===== src/rtl/riscv_lsu.sv =====
// Load-store unit: turns core byte/half/word accesses into word-addressed memory
// transactions with byte enables, and formats returned load data for the core.
module riscv_lsu (
  input  logic        clk_i,
  input  logic        rst_i,
  input  logic        core_req_i,
  input  logic        core_we_i,
  input  logic [2:0]  core_size_i,
  input  logic [31:0] core_addr_i,
  input  logic [31:0] core_wd_i,
  output logic [31:0] core_rd_o,
  output logic        core_stall_o,
  output logic        core_err_o,
  output logic        mem_req_o,
  output logic        mem_we_o,
  output logic [3:0]  mem_be_o,
  output logic [31:0] mem_addr_o,
  output logic [31:0] mem_wd_o,
  input  logic [31:0] mem_rd_i,
  input  logic        mem_ready_i
);

  localparam logic [2:0] LDST_B  = 3'd0;
  localparam logic [2:0] LDST_H  = 3'd1;
  localparam logic [2:0] LDST_W  = 3'd2;
  localparam logic [2:0] LDST_BU = 3'd4;
  localparam logic [2:0] LDST_HU = 3'd5;

  typedef enum logic [1:0] {
    S_IDLE = 2'd0,
    S_REQ  = 2'd1,
    S_RESP = 2'd2
  } state_e;

  state_e      state_q, state_d;
  logic [1:0]  off_q, off_d;
  logic [2:0]  size_q, size_d;
  logic        we_q, we_d;

  logic        acc_err;
  logic [3:0]  be_st;
  logic [31:0] wd_rep;
  logic [7:0]  rd_byte;
  logic [15:0] rd_half;
  logic [31:0] ld_fmt;
  logic        req;

  always_comb begin
    acc_err = 1'b0;
    case (core_size_i)
      LDST_B, LDST_BU: acc_err = 1'b0;
      LDST_H, LDST_HU: acc_err = core_addr_i[0];
      LDST_W:          acc_err = |core_addr_i[1:0];
      default:         acc_err = 1'b1;
    endcase
  end

  // Store lanes: data is replicated so whichever lane the enables select holds it.
  always_comb begin
    be_st  = 4'b1111;
    wd_rep = core_wd_i;
    case (core_size_i[1:0])
      2'd0: begin
        be_st  = 4'b0001 << core_addr_i[1:0];
        wd_rep = {4{core_wd_i[7:0]}};
      end
      2'd1: begin
        be_st  = core_addr_i[1] ? 4'b1100 : 4'b0011;
        wd_rep = {2{core_wd_i[15:0]}};
      end
      default: ;
    endcase
  end

  always_comb begin
    rd_byte = mem_rd_i[{off_q, 3'b000} +: 8];
    rd_half = off_q[1] ? mem_rd_i[31:16] : mem_rd_i[15:0];
    case (size_q)
      LDST_B:  ld_fmt = {{24{rd_byte[7]}}, rd_byte};
      LDST_BU: ld_fmt = {24'h0, rd_byte};
      LDST_H:  ld_fmt = {{16{rd_half[15]}}, rd_half};
      LDST_HU: ld_fmt = {16'h0, rd_half};
      default: ld_fmt = mem_rd_i;
    endcase
  end

  always_comb begin
    state_d      = state_q;
    off_d        = off_q;
    size_d       = size_q;
    we_d         = we_q;
    req          = 1'b0;
    core_stall_o = 1'b0;
    core_err_o   = 1'b0;
    core_rd_o    = 32'h0;
    case (state_q)
      S_IDLE: begin
        if (core_req_i) begin
          if (acc_err) begin
            core_err_o = 1'b1;
          end else begin
            req          = 1'b1;
            core_stall_o = 1'b1;
            off_d        = core_addr_i[1:0];
            size_d       = core_size_i;
            we_d         = core_we_i;
            state_d      = mem_ready_i ? S_RESP : S_REQ;
          end
        end
      end
      S_REQ: begin
        req          = 1'b1;
        core_stall_o = 1'b1;
        if (mem_ready_i) state_d = S_RESP;
      end
      S_RESP: begin
        // core_req_i is still the instruction just served, so it is not re-accepted here.
        state_d = S_IDLE;
        if (!we_q) core_rd_o = ld_fmt;
      end
      default: state_d = S_IDLE;
    endcase
    if (rst_i) begin
      req          = 1'b0;
      core_stall_o = 1'b0;
      core_err_o   = 1'b0;
      core_rd_o    = 32'h0;
    end
  end

  assign mem_req_o  = req;
  assign mem_we_o   = req & core_we_i;
  assign mem_be_o   = (req && core_we_i) ? be_st : 4'b0000;
  assign mem_addr_o = core_addr_i;
  assign mem_wd_o   = wd_rep;

  always_ff @(posedge clk_i) begin
    if (rst_i) begin
      state_q <= S_IDLE;
      off_q   <= 2'd0;
      size_q  <= 3'd0;
      we_q    <= 1'b0;
    end else begin
      state_q <= state_d;
      off_q   <= off_d;
      size_q  <= size_d;
      we_q    <= we_d;
    end
  end

endmodule


===== config.mk =====
export PLATFORM = ihp-sg13g2
export DESIGN_NAME = riscv_lsu
export DESIGN_NICKNAME = d
export VERILOG_FILES = /design/src/rtl/riscv_lsu.sv
export SDC_FILE = /design/constraint.sdc
export NUM_CORES = 1
export LEC_CHECK = 0
export ABC_AREA = 1
export BUFFER_PORTS_ARGS = -buffer_cell sg13g2_buf_1
export CAP_MARGIN = 20
export CORE_MARGIN = 25
export CORE_UTILIZATION = 38
export DETAILED_ROUTE_END_ITERATION = 12
export HOLD_SLACK_MARGIN = 0.02
export PLACE_DENSITY = 0.91
export SLEW_MARGIN = 20
export SYNTH_ARGS = -nofsm -noshare
export SYNTH_HDL_FRONTEND = slang
export SYNTH_SLANG_ARGS = --single-unit

===== constraint.sdc =====
create_clock -name clk_i -period 1 [get_ports clk_i]
set_clock_uncertainty 0.05 [all_clocks]
set_input_delay 0 -clock clk_i [delete_from_list [all_inputs] [get_ports clk_i]]
set_output_delay 0 -clock clk_i [all_outputs]
set_load 0.05 [all_outputs]

==> flow_summary.ini, run 1 <==
[clock_network]
root_buffer = buf_4
tritoncts = done
cts_buffers = 3
cts_buffer_depth = 2
clock_sinks = 8
path_clk_slew_ps = 40
htree_levels = 1
clk_latency_ps = 160

[worst_setup_path]
r2r-end = state_q[0]
worstPathMaxFanout = 7
cp_data_arrival_time_ps = 1140
cp-start-kind = flop
cp_slowest_cell = dfrbpq_2
r2r_cells = 9
end_kind = output port
path_cells = inv_4 > nand2_2 > nand2_2 > nand2_2 > nand3_1 > nand2_2 > buf_8 > a21oi_2 > buf_8
critPathKind = reg2out
reg2reg_setup_slack_ps = -30
cpMostUsedCell = nand2_2
cp.required_ps = 950
r2r_start = state_q[0]
slowest_delay_ps = 240

[synthesis]
synth_comb_area_leader = simple AND/OR/NAND/NOR gates
synth_xor_area_share_pct = 0
yosysWarnings = 1
seq_area_frac_synth_pct = 13.4
synth_cells = 298
synth_area_per_cell_sq_um = 9.81
synth-seq-cells = 8
synthMuxAreaShare_pct = 7.45
yosysUniqueCellTypes = 22
synth.cell_area_sq_um = 2920
yosys.area_share.simple_pct = 30.7
synth_compound_area_share_pct = 27.3

[timing]
drv_fanout = 0
fin_hold_ws_ps = 41.6
hold_viol = 0
tightest_slew_ps = 257
rsz0062_at_grt = yes
layout_setup_ws_ps = -189
report.final.slew_viol_count = 0
min_period_ps = 1190
setup_viol = 41
max_freq_ghz = 0.841
relSlewSlack_pct = 89.8
period_share_pct = 119

[global_route]
grt.total_usage_pct = 11.5
grt_antenna_before_repair = 0
grt_pass1_wl_um = 23800
gr-total-overflow = 0
grt_max_degree = 9
first_global_vias = 2796

[detailed_routing]
drt_pass1_iterations = 5
vias = 2938
drt_first_iter_violations = 393
antenna_left = 0
via_per_inst = 6.05
drcViolationCount = 0
post_drt_wl_per_cell_um = 36.4
drt-total-wl_um = 17700

[final_layout]
layout_commonest_cell = buf_1
antenna_cells = 0
multi_input_area_sq_um = 2120
regArea_sq_um = 403
layout-drive-gt1-share_pct = 33.7
layout.nets = 591
most-common-layout-cells = 116 x buf_1, 68 x buf_8, 63 x nand2_1
fillCellCount = 256
syn2layout_area_growth_pct = 105

[floorplanning]
start_util_pct = 40.5
pin_count = 208
num_rows = 22
die_x_um = 138
chipHeight_um = 138
coreArea_sq_um = 7220
taps = 0
dieArea_sq_um = 19000

[pwr]
p_sw_mw = 0.864
powerDensity_nw_per_um2 = 330
vdd_drop_max_mv = 9.67
design_power_total_mw = 1.98
p_leak_nw = 163
power.internal_mw = 1.12
combPwrFrac_pct = 66.2
seqPwrFrac_pct = 24.0
switching_share_pct = 43.6
power.share.clock_pct = 9.8

[run_status]
status = finished with violations
violations = setup timing

[hold_path]
min_path_type = in2reg
min-delay-start = core_we_i
min_to = we_q
hold_depth = 3

[placed_design]
hpwl_um = 11500
place_congestion = 0.619
io_buffer_count = 147

[job]
drv_cap = 0
==> cell type report <==
| cell class | instances | share of cell area [%] |
|---|---|---|
| multi-input cells | 203 | 35.3 |
| clock buffers | 4 | 0.846 |
| flip-flops and latches | 8 | 6.71 |
| repair buffers | 234 | 53.2 |
| tie cells | 8 | 0.967 |
| inverters | 29 | 2.93 |
==> critical path: cells and delay by family (launching register included) <==
family,cells,cell delay [ps]
AOI/OAI and AO/OA,1,70
and+or+nand+nor,5,420
DFF,1,240
buffers and inverters,3,250
==> flip-flops by register name, indices dropped and copies added (netlist names) <==
| register | cells |
|---|---|
| state_q | 2 |
| size_q | 3 |
| we_q | 1 |
| off_q | 2 |
==> synthesized netlist by cell type, drive strengths merged <==
cell type | n | share of area, %
nand2 | 76 | 19
buf | 57 | 16
a21oi | 41 | 15
inv | 29 | 5.4
o21ai | 25 | 7.8
nand3 | 14 | 4.3
a22oi | 13 | 4.8
mux2 | 12 | 7.4
dfrbpq | 8 | 13
nor2 | 8 | 2.2
nor2b | 7 | 2.2
and2 | 3 | 0.93
nor3 | 2 | 0.87
nand4 | 1 | 0.37
nor4 | 1 | 0.37
tiehi | 1 | 0.25
==> metal layers <==
| layer | wire length, um | up-vias | GRT usage (%) |
|---|---|---|---|
| Metal1 | - | 1316 | - |
| Metal2 | 7970 | 1343 | 28.1 |
| Metal3 | 7880 | 277 | 18.1 |
| Metal4 | 1810 | 2 | 1.10 |
| Metal5 | 2 | - | 0 |
==> worst max-delay path by stage <==
stage | end | cells past startpoint | slack (ps) | from
final | core_rd_o[22] | 9 | -190 | off_q[1]
after global placement | core_rd_o[9] | 5 | 30 | size_q[1]
after global routing | core_rd_o[26] | 9 | -250 | off_q[1]
after CTS | core_rd_o[30] | 7 | -150 | size_q[1]
after detailed placement | core_rd_o[22] | 9 | -70 | off_q[1]
after floorplan | mem_be_o[0] | 7 | -70 | state_q[0]
==> power by group through the flow <==
| stage | Sequential (mW) | Combinational (mW) | Clock [mW] |
|---|---|---|---|
| 2_1_floorplan | 0.469 | 0.653 | 0 |
| 3_3_place_gp | 0.473 | 0.877 | 0 |
| 3_5_place_dp | 0.474 | 0.914 | 0 |
| 4_1_cts | 0.472 | 1.20 | 0.200 |
| 5_1_grt | 0.478 | 1.37 | 0.209 |
| 6_report | 0.476 | 1.31 | 0.194 |
==> through the flow <==
step | std cells | TNS (ps) | cell area, sq um | utilization [%] | worst slack [ps]
after floorplan | 305 | -992 | 3040 | - | -65.6
after global placement | 435 | 0 | 4900 | 67.8 | 27.3
after detailed placement | 435 | -935 | 4900 | 67.8 | -69.1
after CTS | 482 | -3530 | 5770 | 79.8 | -149
after global routing | 486 | -7420 | 6010 | 83.1 | -248
final | 486 | -5340 | 6010 | 83.1 | -189
==> kinds of logic after synthesis <==
| group | Yosys count |
|---|---|
| AO/OA/AOI/OAI | 79 |
| buffers and inverters | 86 |
| multiplexers | 12 |
| AND/OR/NAND/NOR | 112 |
| flip-flops | 8 |
| other | 1 |
==> repair_timing <==
action                                  4_1_cts  5_1_grt
hold endpoints to repair                     33        0
setup buffers                                11        6
endpoints found under the setup margin       37       53
gates resized for setup                      43       41
pin swaps                                    13       20
hold buffers                                 32        0
Note: power is estimated with default switching activity, not from simulation.
==> run 2: changes to the inputs <==
REMOVE_ABC_BUFFERS = 1   (was not set)
==> flow_summary.ini, run 2 (same netlist as run 1, synthesis figures left out) <==
[run_status]
status = finished with violations
violations = setup timing

[detailed_routing]
vias = 3027
dr_wl_metal3_um = 7860
metal2_length_um = 8930
drt_first_iter_violations = 226
drt-total-wl_um = 19000
drcViolationCount = 0
antenna_left = 0
via_per_inst = 6.15
drt_pass1_iterations = 4
post_drt_wl_per_cell_um = 38.6
dr_wl_metal4_um = 2090

[final_layout]
regMostFlops = size_q
multi_input_area_sq_um = 2100
fillCellCount = 259
biggestRegsByFlops = size_q (3), off_q (2), state_q (2)
largest_reg_flops = 3
layout-drive-gt1-share_pct = 32.2
regArea_sq_um = 403
syn2layout_area_growth_pct = 104
layout.nets = 594
most-common-layout-cells = 120 x buf_1, 64 x buf_8, 60 x nand2_1
fin_cells = 492
layout_commonest_cell = buf_1

[pwr]
powerDensity_nw_per_um2 = 332
vdd_drop_max_mv = 4.68
p_leak_nw = 165

[placed_design]
place_inst = 431
post-place-ws_ps = -49.9
place_congestion = 0.623
io_buffer_count = 147
hpwl_um = 11500

[worst_setup_path]
slowest_delay_ps = 210
worstPathMaxFanout = 8
cp.required_ps = 950
critPathKind = reg2out
cp_data_arrival_time_ps = 1130
cpMostUsedCell = nand2_2
cp-start-kind = flop
end_kind = output port
cp_slowest_cell = dfrbpq_2
path_cells = inv_2 > nand2_2 > nand2_2 > nand2_2 > nand2_2 > nand2_2 > buf_1 > a21oi_2 > buf_8

[floorplanning]
num_rows = 22
dieArea_sq_um = 19000
die_x_um = 138
chipHeight_um = 138
start_util_pct = 40.5
coreArea_sq_um = 7220
pin_count = 208
taps = 0

[timing]
setup_viol = 37
report.final.slew_viol_count = 0
period_share_pct = 118
hold_viol = 0
rsz0062_at_grt = yes
drv_fanout = 0
relSlewSlack_pct = 88.2
min_period_ps = 1180
layout_setup_ws_ps = -180
tightest_slew_ps = 295
max_freq_ghz = 0.848

[global_route]
first_global_vias = 2854
grt_antenna_before_repair = 3
grt.total_usage_pct = 12.3
gr-total-overflow = 0
grt_max_degree = 9
grt_pass1_wl_um = 25100

[clock_network]
htree_levels = 1
clock_sinks = 8
path_clk_slew_ps = 30
cts_buffers = 3
cts_buffer_depth = 2
root_buffer = buf_4
clk_latency_ps = 160
tritoncts = done

[hold_path]
min_path_type = in2reg

[job]
drv_cap = 0
run 2: what timing repair did:
item                                    4_1_cts  5_1_grt
hold buffers                                 32        0
pin swaps                                    11       14
setup buffers                                18       10
endpoints found under the setup margin       44       48
gates resized for setup                      55       29
endpoints found under the hold margin        33        0
run 2: worst max-delay path, delay by kind of cell, from the launching register on:
family	cells	cell delay, ps
AO/OA/AOI/OAI	1	100
buffers and inverters	3	290
flip-flops	1	210
AND/OR/NAND/NOR	5	370
run 2: layer usage:
layer / share of wire (%) / up-vias / GRT usage [%]
Metal1: - / 1326 / -
Metal2: 47 / 1459 / 29.5
Metal3: 41 / 224 / 18.0
Metal4: 11 / 18 / 3.43
Metal5: 0.46 / - / 0.0370
run 2: where the power goes:
group | switching (mW) | internal [mW]
registers | 0.0133 | 0.463
clock network | 0.0626 | 0.109
logic | 0.783 | 0.543
run 2: layout make-up:
| class | instances | area share [%] |
|---|---|---|
| Multi-Input combinational cell | 203 | 35.2 |
| Antenna cell | 4 | 0.366 |
| Sequential cell | 8 | 6.77 |
| Clock buffer | 3 | 0.731 |
| Inverter | 29 | 2.93 |
| Timing Repair Buffer | 237 | 53.0 |
| Tie cell | 8 | 0.975 |
run 2: stage by stage:
step	cell area, sq um	setup TNS [ps]	utilization [%]	hold WS, ps	total power [mW]
5_1_grt	5950	-6600	82.3	50.7	2.05
6_report	5950	-4440	82.4	43.1	1.97
3_5_place_dp	4800	-349	66.5	-48.5	1.37
2_1_floorplan	2520	-33150	-	-50.0	0.900
4_1_cts	5730	-3650	79.3	33.8	1.83
3_3_place_gp	4800	0	66.5	-48.5	1.34
run 2: path summary, 6_finish.rpt:
| kind | from | endpoint | slack, ps | cells past startpoint |
|---|---|---|---|---|
| worst max-delay path | off_q[1] | core_rd_o[13] | -180 | 9 |
| worst min register to register | we_q | we_q | 260 | 2 |
| worst min-delay path | core_size_i[2] | size_q[2] | 40 | 3 |
| worst max register to register | state_q[0] | size_q[1] | 90 | 7 |
==> run 3: changes to the inputs <==
MAX_ROUTING_LAYER = Metal4   (was not set)
==> flow_summary.ini, run 3 (same netlist as run 1, synthesis figures left out) <==
[floorplanning]
pin_count = 208
taps = 0
start_util_pct = 40.5
chipHeight_um = 138
dieArea_sq_um = 19000
num_rows = 22
die_x_um = 138
coreArea_sq_um = 7220

[job]
drv_cap = 0

[global_route]
grt.total_usage_pct = 17.0
grt_antenna_before_repair = 2
grt_max_degree = 9
gr-total-overflow = 0
grt_pass1_wl_um = 25200
first_global_vias = 2854

[timing]
relSlewSlack_pct = 88.2
tightest_slew_ps = 295
rsz0062_at_grt = yes
hold_viol = 0
min_period_ps = 1170
drv_fanout = 0
period_share_pct = 117
report.final.slew_viol_count = 0
max_freq_ghz = 0.853
setup_viol = 37
layout_setup_ws_ps = -173

[clock_network]
cts_buffers = 3
path_clk_slew_ps = 30
htree_levels = 1
tritoncts = done
clock_sinks = 8
clk_latency_ps = 160
cts_buffer_depth = 2
root_buffer = buf_4

[final_layout]
fillCellCount = 261
layout-drive-gt1-share_pct = 32.2
final_area_sq_um = 5940
biggestRegsByFlops = size_q (3), off_q (2), state_q (2)
regMostFlops = size_q
layout_commonest_cell = buf_1
largest_reg_flops = 3
layout.nets = 594
most-common-layout-cells = 120 x buf_1, 64 x buf_8, 60 x nand2_1
syn2layout_area_growth_pct = 103

[placed_design]
hpwl_um = 11500
place_congestion = 0.784
place_area_sq_um = 4800
io_buffer_count = 147

[detailed_routing]
drt_pass1_iterations = 4
antenna_left = 0
vias = 2936
drcViolationCount = 0
via_per_inst = 5.99
post_drt_wl_per_cell_um = 38.7
drt_first_iter_violations = 216
drt-total-wl_um = 18900

[pwr]
power.share.clock_pct = 8.7
p_sw_mw = 0.859
seqPwrFrac_pct = 24.1
powerDensity_nw_per_um2 = 332
switching_share_pct = 43.5
design_power_total_mw = 1.97
power.internal_mw = 1.12
vdd_drop_max_mv = 4.69
p_leak_nw = 165
combPwrFrac_pct = 67.2

[run_status]
status = finished with violations
violations = setup timing

[hold_path]
min_path_type = in2reg

[worst_setup_path]
critPathKind = reg2out
cp.required_ps = 950
cp-start-kind = flop
cp_data_arrival_time_ps = 1120
worstPathMaxFanout = 8
end_kind = output port
run 3: final timing paths:
path	startpoint	end	slack [ps]	cells after the start
worst min-delay path	core_size_i[2]	size_q[2]	40	3
worst max-delay path	off_q[1]	core_rd_o[13]	-170	9
worst min register to register	we_q	we_q	250	2
worst max register to register	state_q[0]	size_q[1]	90	7
run 3: cell type report:
type                            instances  area, sq um  share of cell area, %
Multi-Input combinational cell        203         2100                   35.3
Inverter                               29          174                   2.93
Clock buffer                            3         43.5                  0.733
Antenna cell                            2         10.9                  0.183
Tie cell                                8         58.1                  0.977
Timing Repair Buffer                  237         3160                   53.1
Sequential cell                         8          403                   6.78
run 3: per-stage QoR:
stage | util, % | hold WS [ps] | setup WS (ps) | instances | setup TNS (ps)
global route | 82.2 | 50.7 | -254 | 490 | -6620
CTS | 79.3 | 33.8 | -148 | 483 | -3650
global placement | 66.5 | -48.5 | 1.58 | 431 | 0
floorplan | - | -50.0 | -1010 | 248 | -33150
detailed placement | 66.5 | -48.5 | -49.9 | 431 | -349
finish | 82.2 | 38.6 | -173 | 490 | -4430
run 3: layer usage:
metal / routed length [um] / part of all wire (%) / track usage, %
Metal2: 8940 / 47 / 29.1
Metal3: 7940 / 42 / 18.0
Metal4: 2060 / 11 / 3.78
Metal5: 0 / 0 / -
run 3: what timing repair did:
item | 4_1_cts | 5_1_grt
pin swaps | 11 | 14
cloned | 0 | 0
setup buffers | 18 | 10
setup endpoints to repair | 44 | 48
resized for setup | 55 | 29
hold buffers | 32 | 0
hold endpoints to repair | 33 | 0
run 3: power by group through the flow:
stage	Sequential, mW	Clock [mW]	Combinational, mW
after detailed placement	0.472	0	0.894
after global routing	0.478	0.186	1.38
final	0.476	0.172	1.33
after floorplan	0.485	0	0.415
after global placement	0.471	0	0.867
after CTS	0.474	0.175	1.18
run 3: worst max-delay path: stages (launching register included):
cell	delay (ps)
dfrbpq_2	210
inv_2	50
nand2_2	50
nand2_2	50
nand2_2	80
nand2_2	70
nand2_2	120
buf_1	120
a21oi_2	90
buf_8	110
